[src/rtl/tag_compare_unit_if.sv]
// Bundle of tag-FIFO, R-channel and result signals around the tag compare stage.
// master: the compare unit; slave: the FIFO / memory controller / cache-control side.
interface tag_compare_unit_if #(
  parameter int ADDR_WIDTH   = 64,
  parameter int ID_WIDTH     = 16,
  parameter int DATA_WIDTH   = 512,
  parameter int INDEX_WIDTH  = 4,
  parameter int OFFSET_WIDTH = 4,
  parameter int TID_WIDTH    = 10
);
  localparam int TAG_WIDTH = ADDR_WIDTH - INDEX_WIDTH - OFFSET_WIDTH;

  logic                          tag_fifo_empty;
  logic                          tag_fifo_rden;
  logic [ADDR_WIDTH+TID_WIDTH:0] tag_fifo_data;

  logic [ID_WIDTH-1:0]           rid;
  logic [DATA_WIDTH-1:0]         rdata;
  logic [1:0]                    rresp;
  logic                          rlast;
  logic                          rvalid;
  logic                          rready;

  logic                          res_valid;
  logic                          res_ready;
  logic                          res_hit;
  logic                          res_dirty;
  logic                          res_err;
  logic                          res_wr;
  logic [TID_WIDTH-1:0]          res_tid;
  logic [ADDR_WIDTH-1:0]         res_addr;
  logic [TAG_WIDTH-1:0]          res_victim_tag;
  logic [31:0]                   hit_cnt;
  logic [31:0]                   miss_cnt;

  modport master (
    input  tag_fifo_empty, tag_fifo_data,
    input  rid, rdata, rresp, rlast, rvalid,
    input  res_ready,
    output tag_fifo_rden, rready,
    output res_valid, res_hit, res_dirty, res_err, res_wr, res_tid, res_addr,
    output res_victim_tag, hit_cnt, miss_cnt
  );

  modport slave (
    output tag_fifo_empty, tag_fifo_data,
    output rid, rdata, rresp, rlast, rvalid,
    output res_ready,
    input  tag_fifo_rden, rready,
    input  res_valid, res_hit, res_dirty, res_err, res_wr, res_tid, res_addr,
    input  res_victim_tag, hit_cnt, miss_cnt
  );
endinterface

[src/rtl/tag_compare_unit.sv]
// Tag-check stage: pops one request, compares it against the tag entry on the R channel, emits hit/miss.
// Optional hit/miss statistics counters are built when TAG_CMP_STATS_EN is defined.
module tag_compare_unit #(
  parameter int ADDR_WIDTH   = 64,
  parameter int ID_WIDTH     = 16,
  parameter int DATA_WIDTH   = 512,
  parameter int INDEX_WIDTH  = 4,
  parameter int OFFSET_WIDTH = 4,
  parameter int TID_WIDTH    = 10
)(
  input logic clk,
  input logic rst,
  tag_compare_unit_if.master bus
);
  localparam int TAG_WIDTH = ADDR_WIDTH - INDEX_WIDTH - OFFSET_WIDTH;

  typedef enum logic [2:0] {S_IDLE, S_LOAD, S_WAIT_R, S_DRAIN, S_RESULT} state_t;

  state_t                state;
  logic                  rready;
  logic                  res_valid;
  logic                  res_hit;
  logic                  res_dirty;
  logic                  res_err;
  logic                  res_wr;
  logic [TID_WIDTH-1:0]  res_tid;
  logic [ADDR_WIDTH-1:0] res_addr;
  logic [TAG_WIDTH-1:0]  res_victim_tag;

  logic [TAG_WIDTH-1:0]  req_tag;
  logic                  beat;
  logic                  accept;
  logic                  beat_hit;
  logic                  unused_bits;

  assign req_tag  = res_addr[ADDR_WIDTH-1:INDEX_WIDTH+OFFSET_WIDTH];
  assign beat     = bus.rvalid && rready;
  assign accept   = res_valid && bus.res_ready;
  assign beat_hit = bus.rdata[TAG_WIDTH+1] && (bus.rdata[TAG_WIDTH-1:0] == req_tag) &&
                    (bus.rresp == 2'b00);

  // Pop is decoded from state so the entry arrives in S_LOAD, keeping pop-to-result at 3 cycles.
  assign bus.tag_fifo_rden = (state == S_IDLE) && !bus.tag_fifo_empty && !rst;

  always_ff @(posedge clk) begin
    if (rst) begin
      state          <= S_IDLE;
      rready         <= 1'b0;
      res_valid      <= 1'b0;
      res_hit        <= 1'b0;
      res_dirty      <= 1'b0;
      res_err        <= 1'b0;
      res_wr         <= 1'b0;
      res_tid        <= '0;
      res_addr       <= '0;
      res_victim_tag <= '0;
    end else begin
      case (state)
        S_IDLE: begin
          if (!bus.tag_fifo_empty) state <= S_LOAD;
        end
        S_LOAD: begin
          {res_wr, res_tid, res_addr} <= bus.tag_fifo_data;
          rready <= 1'b1;
          state  <= S_WAIT_R;
        end
        S_WAIT_R: begin
          // Only the first beat carries the tag entry; the rest of a burst is drained.
          if (beat) begin
            res_hit        <= beat_hit;
            res_dirty      <= bus.rdata[TAG_WIDTH];
            res_victim_tag <= bus.rdata[TAG_WIDTH-1:0];
            res_err        <= (bus.rresp != 2'b00);
            if (bus.rlast) begin
              rready    <= 1'b0;
              res_valid <= 1'b1;
              state     <= S_RESULT;
            end else begin
              state <= S_DRAIN;
            end
          end
        end
        S_DRAIN: begin
          if (beat && bus.rlast) begin
            rready    <= 1'b0;
            res_valid <= 1'b1;
            state     <= S_RESULT;
          end
        end
        S_RESULT: begin
          if (accept) begin
            res_valid <= 1'b0;
            state     <= S_IDLE;
          end
        end
        default: begin
          rready    <= 1'b0;
          res_valid <= 1'b0;
          state     <= S_IDLE;
        end
      endcase
    end
  end

  assign bus.rready         = rready;
  assign bus.res_valid      = res_valid;
  assign bus.res_hit        = res_hit;
  assign bus.res_dirty      = res_dirty;
  assign bus.res_err        = res_err;
  assign bus.res_wr         = res_wr;
  assign bus.res_tid        = res_tid;
  assign bus.res_addr       = res_addr;
  assign bus.res_victim_tag = res_victim_tag;

`ifdef TAG_CMP_STATS_EN
  logic [31:0] hit_cnt;
  logic [31:0] miss_cnt;

  always_ff @(posedge clk) begin
    if (rst) begin
      hit_cnt  <= '0;
      miss_cnt <= '0;
    end else if (accept) begin
      if (res_hit) begin
        if (hit_cnt != 32'hFFFF_FFFF) hit_cnt <= hit_cnt + 32'd1;
      end else begin
        if (miss_cnt != 32'hFFFF_FFFF) miss_cnt <= miss_cnt + 32'd1;
      end
    end
  end

  assign bus.hit_cnt  = hit_cnt;
  assign bus.miss_cnt = miss_cnt;
`else
  assign bus.hit_cnt  = 32'd0;
  assign bus.miss_cnt = 32'd0;
`endif

  // R ID and the payload above the tag entry carry nothing this stage needs.
  assign unused_bits = ^{bus.rid, bus.rdata[DATA_WIDTH-1:TAG_WIDTH+2]};
endmodule
[src/flat_wrapper.sv]
// flat-port wrapper written by rule: the top's interface ports become plain ports
module tag_compare_unit_flat 
#(
  parameter int ADDR_WIDTH   = 64,
  parameter int ID_WIDTH     = 16,
  parameter int DATA_WIDTH   = 512,
  parameter int INDEX_WIDTH  = 4,
  parameter int OFFSET_WIDTH = 4,
  parameter int TID_WIDTH    = 10
)
  (clk, rst, bus_tag_fifo_empty, bus_tag_fifo_data, bus_rid, bus_rdata, bus_rresp, bus_rlast, bus_rvalid, bus_res_ready, bus_tag_fifo_rden, bus_rready, bus_res_valid, bus_res_hit, bus_res_dirty, bus_res_err, bus_res_wr, bus_res_tid, bus_res_addr, bus_res_victim_tag, bus_hit_cnt, bus_miss_cnt);
  tag_compare_unit_if #(.ADDR_WIDTH(ADDR_WIDTH), .ID_WIDTH(ID_WIDTH), .DATA_WIDTH(DATA_WIDTH), .INDEX_WIDTH(INDEX_WIDTH), .OFFSET_WIDTH(OFFSET_WIDTH), .TID_WIDTH(TID_WIDTH)) bus_i ();
  input logic clk;
  input logic rst;
  input wire logic [$bits(bus_i.tag_fifo_empty)-1:0] bus_tag_fifo_empty;
  input wire logic [$bits(bus_i.tag_fifo_data)-1:0] bus_tag_fifo_data;
  input wire logic [$bits(bus_i.rid)-1:0] bus_rid;
  input wire logic [$bits(bus_i.rdata)-1:0] bus_rdata;
  input wire logic [$bits(bus_i.rresp)-1:0] bus_rresp;
  input wire logic [$bits(bus_i.rlast)-1:0] bus_rlast;
  input wire logic [$bits(bus_i.rvalid)-1:0] bus_rvalid;
  input wire logic [$bits(bus_i.res_ready)-1:0] bus_res_ready;
  output wire logic [$bits(bus_i.tag_fifo_rden)-1:0] bus_tag_fifo_rden;
  output wire logic [$bits(bus_i.rready)-1:0] bus_rready;
  output wire logic [$bits(bus_i.res_valid)-1:0] bus_res_valid;
  output wire logic [$bits(bus_i.res_hit)-1:0] bus_res_hit;
  output wire logic [$bits(bus_i.res_dirty)-1:0] bus_res_dirty;
  output wire logic [$bits(bus_i.res_err)-1:0] bus_res_err;
  output wire logic [$bits(bus_i.res_wr)-1:0] bus_res_wr;
  output wire logic [$bits(bus_i.res_tid)-1:0] bus_res_tid;
  output wire logic [$bits(bus_i.res_addr)-1:0] bus_res_addr;
  output wire logic [$bits(bus_i.res_victim_tag)-1:0] bus_res_victim_tag;
  output wire logic [$bits(bus_i.hit_cnt)-1:0] bus_hit_cnt;
  output wire logic [$bits(bus_i.miss_cnt)-1:0] bus_miss_cnt;
  assign bus_i.tag_fifo_empty = bus_tag_fifo_empty;
  assign bus_i.tag_fifo_data = bus_tag_fifo_data;
  assign bus_i.rid = bus_rid;
  assign bus_i.rdata = bus_rdata;
  assign bus_i.rresp = bus_rresp;
  assign bus_i.rlast = bus_rlast;
  assign bus_i.rvalid = bus_rvalid;
  assign bus_i.res_ready = bus_res_ready;
  assign bus_tag_fifo_rden = bus_i.tag_fifo_rden;
  assign bus_rready = bus_i.rready;
  assign bus_res_valid = bus_i.res_valid;
  assign bus_res_hit = bus_i.res_hit;
  assign bus_res_dirty = bus_i.res_dirty;
  assign bus_res_err = bus_i.res_err;
  assign bus_res_wr = bus_i.res_wr;
  assign bus_res_tid = bus_i.res_tid;
  assign bus_res_addr = bus_i.res_addr;
  assign bus_res_victim_tag = bus_i.res_victim_tag;
  assign bus_hit_cnt = bus_i.hit_cnt;
  assign bus_miss_cnt = bus_i.miss_cnt;
  tag_compare_unit #(.ADDR_WIDTH(ADDR_WIDTH), .ID_WIDTH(ID_WIDTH), .DATA_WIDTH(DATA_WIDTH), .INDEX_WIDTH(INDEX_WIDTH), .OFFSET_WIDTH(OFFSET_WIDTH), .TID_WIDTH(TID_WIDTH)) u_core (.clk(clk), .rst(rst), .bus(bus_i));
endmodule
[config.mk]
export PLATFORM = ihp-sg13g2
export DESIGN_NAME = tag_compare_unit_flat
export DESIGN_NICKNAME = d
export VERILOG_FILES = /design/src/rtl/tag_compare_unit_if.sv /design/src/rtl/tag_compare_unit.sv /design/src/flat_wrapper.sv
export SDC_FILE = /design/constraint.sdc
export NUM_CORES = 1
export LEC_CHECK = 0
export ABC_AREA = 1
export BUFFER_PORTS_ARGS = -buffer_cell sg13g2_buf_2
export CAP_MARGIN = 20
export CORE_AREA = 25 25 256 259
export DETAILED_ROUTE_END_ITERATION = 8
export DIE_AREA = 0 0 281 284
export GPL_TIMING_DRIVEN = 0
export PLACE_DENSITY = 0.6
export SLEW_MARGIN = 30
export SYNTH_ARGS = -nofsm -noshare
export SYNTH_HDL_FRONTEND = slang
export SYNTH_SLANG_ARGS = --single-unit
[constraint.sdc]
create_clock -name clk -period 2.6 [get_ports clk]
set_clock_uncertainty 0.2 [all_clocks]
set_input_delay 0.13 -clock clk [delete_from_list [all_inputs] [get_ports clk]]
set_output_delay 0.13 -clock clk [all_outputs]
set_load 0.02 [all_outputs]
* Yosys cells after proc, flatten, opt, wreduce, memory -nomap -nowiden
Cells that the tools add are included.
** Word-level totals
- Bits in registers :: 139
- Input port bits :: 611
- Output and inout bits :: 201
- Word-level logic and storage cells :: 55
** Operators by class
- Equality and inequality tests :: 10
- Multiplexer cells :: 15
- Bitwise operators :: 2
- Reductions and logical operators :: 18
** Operators with widths (number)
- $eq 56x56->1 :: 1
- $mux 3 :: 5
- $pmux 3 s5 :: 1
- $pmux 1 s4 :: 2
- $reduce_and 4->1 :: 2
- $logic_and 1x1->1 :: 7
- $mux 1 :: 7
- $eq 3x2->1 const B :: 2
- $ne 2x1->1 const B :: 3
- $reduce_and 5->1 :: 1
- $ne 2x2->1 const B :: 2
- $reduce_or 2->1 :: 2
- $eq 3x1->1 const B :: 1
- $eq 3x3->1 const B :: 1
- $logic_not 3->1 :: 1
- $logic_not 1->1 :: 2
- $logic_not 2->1 :: 1
- $not 1->1 :: 2
- $reduce_and 2->1 :: 1
- $reduce_bool 2->1 :: 1

* Longest topological paths before layout
Gate-level depths: netlist of run 1.
- Word-level depth :: 4
- Mapped depth :: 10
- Mapped depth without buffers :: 10

* Worst setup path after synthesis of run 1
Ideal clock, no wire load.
- Kind :: register -> register
- Start :: register u_core.rready, in the netlist u_core.bus.rready
- End :: register u_core.res_hit, in the netlist u_core.bus.res_hit
- Library setup time :: 0.121 ns
- Arrival :: 0.853 ns
- Data required time :: 2.279 ns
- Path slack :: 1.426 ns
- Cell stages (with the launch flop) :: 10
- Period minus slack after synthesis :: 1.174 ns
- Path through :: dfrbpq_1 -> nand2_2 -> nor3_2 -> buf_8 -> nand2_2 -> nor2_2 -> nand2_1 -> nor2_2 -> nand2_1 -> a21oi_2
** Between the ends
- Cells in the longest elaborated chain, start to end :: 2
** Ends and longest elaborated chain
- start, declared :: RTL line tag_compare_unit.sv:20 : logic rready;
- start signal, assigned :: RTL line tag_compare_unit.sv:48 : rready <= 1'b0;
- start signal, assigned :: RTL line tag_compare_unit.sv:64 : rready <= 1'b1;
- start signal, assigned :: RTL line tag_compare_unit.sv:75 : rready <= 1'b0;
- $logic_and 1x1->1 :: RTL line tag_compare_unit.sv:37 : assign beat = bus.rvalid && rready;
- $reduce_and 2->1 (no line)
- end signal, assigned :: RTL line tag_compare_unit.sv:70 : res_hit <= beat_hit;
- end, declared :: RTL line tag_compare_unit.sv:22 : logic res_hit;
No other way between the ends.
A chain may end at the register's enable or synchronous reset.

* Worst setup path after layout of run 1
- Start :: register u_core.rready, in the netlist u_core.bus.rready
- End :: register u_core.state[1]
** Between the ends
- Cells in the longest elaborated chain, start to end :: 4
- Elaborated cells on any way between the ends :: 5
- Classes of those cells :: eq/ne: 2; reduce/logical: 3
** Ends and longest elaborated chain
- $logic_and 1x1->1 * :: RTL line tag_compare_unit.sv:37
- $logic_and 1x1->1 :: RTL line tag_compare_unit.sv:84 : if (beat && bus.rlast) begin
- $ne 2x1->1 (no line)
- $reduce_and 4->1 (no line) *
- end signal, assigned :: RTL line tag_compare_unit.sv:47 : state <= S_IDLE;
- end signal, assigned :: RTL line tag_compare_unit.sv:87 : state <= S_RESULT;
- end signal, assigned :: RTL line tag_compare_unit.sv:93 : state <= S_IDLE;
- end, declared :: RTL line tag_compare_unit.sv:19 : state_t state;
Mark *: on every way between the ends. The rest lies on a longest branch, timed or not.

==> flow_summary.yaml, run 1 <==
run_status:
  status: "complete, but fails checks"
  violations: "fanout limit"
grt:
  grt_usage: 0.0851
  grt_max_degree: 17
  antenna_found_initial: 0
  grt_pass1_vias: 8062
  gr-total-overflow: 0
  grt_pass1_wl_mm: 72.2
timing:
  drv_fanout: 1
  grt_setup_unrepaired: "no"
  slew_headroom: 0.877
  max_freq_ghz: 0.509
  finalHoldViolations: 0
  setup_viol: 0
  final.setup.worst_slack_ps: 635
  fin_tns_setup_ps: 0
  min_period_over_period: 0.756
  drv_slew: 0
  finalCriticalPeriod_ps: 1970
  worst_pin_slew_ps: 309
drt:
  drc_errors: 0
  firstDrtPassIters: 4
  vias: 7898
  avgRoutedWirePerCell_um: 33.6
  drt_first_iter_violations: 563
  avgViaCountPerCell: 4.99
  drt-total-wl_mm: 53.2
  antenna_left: 0
die:
  die-area_mm2: 0.0798
  nWellTaps: 0
  fp.dieH_um: 284
  die_width_um: 281
  fp.coreArea_mm2: 0.0531
  row_count: 61
  io_pins: 812
  initial_core_util: 0.239
placement:
  gp_congestion: 0.613
  dp_slack_ps: 581
  hpwl_mm: 43.3
  io_buffers: 276
worst_setup_path:
  critPathTopFamily: "buffers and inverters"
  r2r_end: "u_core.state[1]"
  worstSetupPathType: "register to register"
  r2r_start: "u_core.bus.rready"
  path_max_fanout: 3
  critPathMaxStageDelay_ps: 380
  crit_path_end_kind: "register"
  path_cells: "nand2_2 -> inv_1 -> a21oi_1 -> nand2_1 -> nand3_1 -> nor2_1 -> o21ai_1 -> dlygate4sd3_1 -> a21oi_1 -> dlygate4sd3_1"
  r2r_setup_slack_ps: 630
  worstPathRequired_ps: 2650
  crit_arrival_ps: 2010
  critPathSlowestCell: "dlygate4sd3_1"
  crit_buf_inv: 3
  rr_worst_depth: 10
  start_kind: "register"
worst_hold_path:
  whs_path_depth: 9
  hold_class: "input port to register"
  min_from: "bus_rdata[57]"
  hold_end: "u_core.bus.res_hit"
final_layout:
  final_cell_mix: "buf_2, inv_1, dlygate4sd3_1"
  diodes: 0
  final_common_cell: "buf_2"
  multiInputGateArea_mm2: 0.00416
  area_growth_pct: 64.2
  final-seq-area_mm2: 0.00681
  drive_gt1_frac: 0.232
  fillCellCount: 3337
  finalNetCount: 2185
cts:
  root_buffer: "buf_8"
  cts_buffers: 49
  clockBufferDepth: 3
  htreeDepth: 5
  cts_tree: "done"
  clk_pin_slew_worst_paths_ps: 30
  cts.sinks: 139
  clkLatencyLatePin_ps: 370
synth:
  yosysSeqAreaShare: 0.537
  synth_top_area_cell: "dfrbpq_1"
  synth_comb_area_leader: "compound AO/OA/AOI/OAI gates"
  synth-simple-area-share: 0.100
  synthCells: 862
  yosysWarnings: 1
  avgSynthCellArea_um2: 14.7
  synth_top_cell_area_share: 0.537
  ys_ff_latch: 139
  synthXorXnorAreaFrac: 0.0286
  syn_area_mm2: 0.0127
  synth_compound_area_frac: 0.199
  synth_cell_types: 23
  synthMuxAreaShare: 0
  ys_top_cells_by_area: "dfrbpq_1, a21oi_1, o21ai_1, nand2_1, inv_1"
power:
  peakVddDrop_v: 0.00922
  power.leakage_nw: 2170
  power_density_mw_per_mm2: 409
flow_run:
  maxCapViolCount: 0
[per-layer routing]
layer	vias to the layer above	wire (um)	GRT usage
Metal1	4032	-	-
Metal5	-	39	0
Metal3	211	26700	0.155
Metal2	3653	25100	0.188
Metal4	2	1290	0
[sequential cells by signal, summed over array words and instances (netlist names)]
| signal | flops |
|---|---|
| u_core.bus.res_addr | 64 |
| u_core.bus.res_victim_tag | 56 |
| u_core.bus.res_tid | 10 |
| u_core.state | 3 |
| u_core.bus.res_dirty | 1 |
| u_core.bus.res_err | 1 |
| u_core.bus.res_hit | 1 |
| u_core.bus.res_valid | 1 |
| u_core.bus.res_wr | 1 |
| u_core.bus.rready | 1 |
[worst max-delay path by stage]
stage	startpoint	endpoint	slack, ps	cells after the start
floorplan	u_core.bus.rready	u_core.bus.res_hit	1430	9
global placement	bus_rdata[42]	u_core.bus.res_hit	1220	8
detailed placement	u_core.state[1]	u_core.bus.res_victim_tag[45]	580	10
CTS	u_core.state[1]	u_core.bus.res_victim_tag[45]	570	10
global route	u_core.state[1]	u_core.bus.res_victim_tag[45]	470	10
finish	u_core.bus.rready	u_core.state[1]	630	10
[final cells by class]
type                    instances  share of cell area
inverters                     139              0.0365
repair buffers                460               0.246
plain buffers                 110              0.0447
clock inverters                11             0.00288
clock buffers                  49              0.0723
tie cells                     203              0.0708
multi-input cells             472               0.200
flip-flops and latches        139               0.327
[cells by family (layout without fill, tap and decap cells)]
family	after synthesis	in the layout
buffers and inverters	249	769
DFF	139	139
other	2	203
AOI/OAI and AO/OA	278	278
and+or+nand+nor	169	169
xor gates and xnor gates	25	25
[report_power, final]
| part | switching [W] | internal (W) |
|---|---|---|
| Combinational | 0.00133 | 0.000789 |
| Clock | 0.000833 | 0.00184 |
| Sequential | 0.000212 | 0.00352 |
[repair_timing]
action / CTS / global route
resized for setup: 0 / 0
setup buffers: 0 / 0
hold endpoints to repair: 139 / 0
hold buffers: 141 / 0
[through the flow]
stage / util / total power, W / cells / instance area [um^2] / hold slack (ps)
5_1_grt: 0.392 / 0.00888 / 1583 / 20800 / 60.2
6_report: 0.392 / 0.00852 / 1583 / 20800 / 47.9
3_3_place_gp: 0.313 / 0.00562 / 1339 / 16600 / 77.9
3_5_place_dp: 0.319 / 0.00571 / 1382 / 17000 / 79.6
4_1_cts: 0.392 / 0.00853 / 1583 / 20800 / 23.9
2_1_floorplan: - / 0.00474 / 1063 / 14100 / 28.7
[Yosys cell counts]
master / count
a21oi_1: 139
a21oi_2: 1
buf_1: 76
buf_2: 26
buf_4: 5
buf_8: 3
dfrbpq_1: 139
inv_1: 137
inv_2: 2
nand2_1: 109
nand2_2: 3
nand2b_1: 1
nand3_1: 5
nand4_1: 1
nor2_1: 45
nor2_2: 2
nor3_1: 2
nor3_2: 1
o21ai_1: 138
tiehi: 1
tielo: 1
xnor2_1: 12
xor2_1: 13
[worst min-delay path, stage by stage]
cell and delay, ps:
buf_2 60, nand2_1 30, nor2_1 40, nand2_1 40, nor2_1 30, nand2_1 50
nor2_1 80, nand2_1 70, a21oi_2 50
No activity file was read; power rests on OpenSTA's default activity.
==> run 2: changes to the inputs <==
- CORE_AREA: 25 25 256 259 -> 25 25 250 253
- DIE_AREA: 0 0 281 284 -> 0 0 275 278
- PLACE_DENSITY: 0.6 -> 0.64
- clock period: 2.6 -> 1.6 ns (I/O delays scaled with it)
==> run 2 against run 1 <==
  * The run still ends with fanout limit unresolved
  * Clock power is 64% higher
  * Via count is 1.9% higher
  * Clock-buffer cell count stayed put
  * Critical path depth stayed put
  * Cell area is 1.1% higher
  * Die area is 4.2% lower
  * Largest power group unchanged
==> flow_summary.yaml, run 2 (same netlist as run 1, synthesis figures left out) <==
grt:
  gr-total-overflow: 0
  grt_pass1_vias: 8406
  grt_max_degree: 17
  antenna_found_initial: 0
  grt_usage: 0.0907
  grt_pass1_wl_mm: 73.8
timing:
  drv_fanout: 1
  finalCriticalPeriod_ps: 1540
  min_period_over_period: 0.964
  slew_headroom: 0.890
  worst_pin_slew_ps: 276
  drv_slew: 0
  whs_ps: 45.4
  max_freq_ghz: 0.648
  finalHoldViolations: 0
  fin_tns_setup_ps: 0
  setup_viol: 0
worst_setup_path:
  worstPathRequired_ps: 1650
  r2r_setup_slack_ps: 60
  path_cells: "buf_8 -> nand2_2 -> nor3_2 -> buf_8 -> buf_4 -> buf_8 -> buf_4 -> buf_2 -> buf_4 -> a21oi_1"
  critPathSlowestCell: "dfrbpq_1"
  path_max_fanout: 8
  r2r_end: "u_core.bus.res_victim_tag[35]"
  crit_path_end_kind: "register"
  r2r_start: "u_core.state[1]"
  start_kind: "register"
  worstSetupPathType: "register to register"
  critPathMaxStageDelay_ps: 180
  crit_arrival_ps: 1590
  startpoint: "u_core.state[1]"
  rr_worst_depth: 10
die:
  fp.dieH_um: 278
  fp.coreArea_mm2: 0.0500
  die-area_mm2: 0.0765
  io_pins: 812
  initial_core_util: 0.254
  nWellTaps: 0
  row_count: 59
  die_width_um: 275
final_layout:
  drive_gt1_frac: 0.241
  fin_area_mm2: 0.0211
  final_common_cell: "buf_2"
  finalNetCount: 2194
  final_cell_mix: "buf_2, dlygate4sd3_1, inv_1"
  top_regs: "u_core.bus.res_addr (64), u_core.bus.res_victim_tag (56), u_core.bus.res_tid (10)"
  fillCellCount: 3059
  area_growth_pct: 66.1
  diodes: 0
  largest_register: "u_core.bus.res_addr"
  largest_register_ff_count: 64
drt:
  drt_first_iter_violations: 469
  avgViaCountPerCell: 5.05
  avgRoutedWirePerCell_um: 34.1
  vias: 8046
  antenna_left: 0
  drt-total-wl_mm: 54.3
  drc_errors: 0
  firstDrtPassIters: 5
placement:
  gp_congestion: 0.602
  io_buffers: 276
  place_area_mm2: 0.0170
  hpwl_mm: 43.7
cts:
  clkLatencyLatePin_ps: 380
  cts_buffers: 49
  htreeDepth: 5
  postCtsSetupRepairBufs: 0
  cts.sinks: 139
  cts_tree: "done"
  clk_pin_slew_worst_paths_ps: 20
  clockBufferDepth: 3
  root_buffer: "buf_8"
power:
  power_density_mw_per_mm2: 666
  power.leakage_nw: 1960
  peakVddDrop_v: 0.0303
  power.total_w: 0.0140
flow_run:
  maxCapViolCount: 0
worst_hold_path:
  whs_path_depth: 3
  hold_end: "u_core.state[1]"
  min_from: "rst"
  hold_class: "input port to register"
run_status:
  status: "complete, but fails checks"
  violations: "fanout limit"
[run 2: cell types whose count changed in the layout (fill, tap and decap cells not counted)]
| cell | previous run | this run |
|---|---|---|
| buf_8 | 36 | 38 |
| nand2_2 | 3 | 4 |
| nand2_1 | 109 | 108 |
| buf_2 | 302 | 308 |
| nor2_1 | 45 | 44 |
| dlygate4sd3_1 | 141 | 150 |
| buf_4 | 5 | 10 |
| nor2_2 | 2 | 3 |
| buf_1 | 119 | 106 |
[run 2: repair_timing]
item	in CTS	in global routing
hold endpoints to repair	139	0
hold buffers	150	0
gates resized for setup	15	9
setup endpoints to repair	104	44
[run 2: worst max-delay path, delay by kind of cell (launching register included)]
family / cells / cell delay (ps)
compound gates: 1 / 80
simple gates: 2 / 180
flops: 1 / 180
buf+inv: 7 / 790
[run 2: worst max path at each step]
stage                                                to  slack, ps  cells after the start
final                     u_core.bus.res_victim_tag[35]         60                     10
after global routing                    u_core.state[0]        -30                      9
after CTS                 u_core.bus.res_victim_tag[44]         10                     10
after detailed placement  u_core.bus.res_victim_tag[32]       -390                     10
after global placement          u_core.bus.res_addr[46]        270                      6
after floorplan                      u_core.bus.res_hit        430                      9
[run 2: per-stage QoR]
step | std cells | setup WS (ps) | util
after floorplan | 1063 | 426 | -
after global placement | 1339 | 268 | 0.333
after detailed placement | 1382 | -390 | 0.339
after CTS | 1592 | 12.7 | 0.420
after global routing | 1592 | -31.2 | 0.421
final | 1592 | 57.5 | 0.421
[run 2: layer usage]
layer | routed length (um) | global-route usage | vias up
Metal5 | 11 | 0 | -
Metal4 | 1990 | 0.00281 | 4
Metal3 | 26600 | 0.160 | 250
Metal2 | 25600 | 0.204 | 3743
Metal1 | - | - | 4049
[run 2: area by class of cell]
cell class / count / area (um^2) / share of cell area
multi-input cells: 472 / 4170 / 0.198
clock buffers: 49 / 1500 / 0.0714
plain buffers: 110 / 940 / 0.0446
inverters: 139 / 760 / 0.0361
clock inverters: 11 / 59.9 / 0.00284
tie cells: 203 / 1470 / 0.0700
repair buffers: 469 / 5340 / 0.253
flip-flops and latches: 139 / 6810 / 0.323
[run 2: where the power goes]
group / internal (W) / switching [W]
logic: 0.00137 / 0.00220
registers: 0.00572 / 0.000361
clock network: 0.00298 / 0.00138
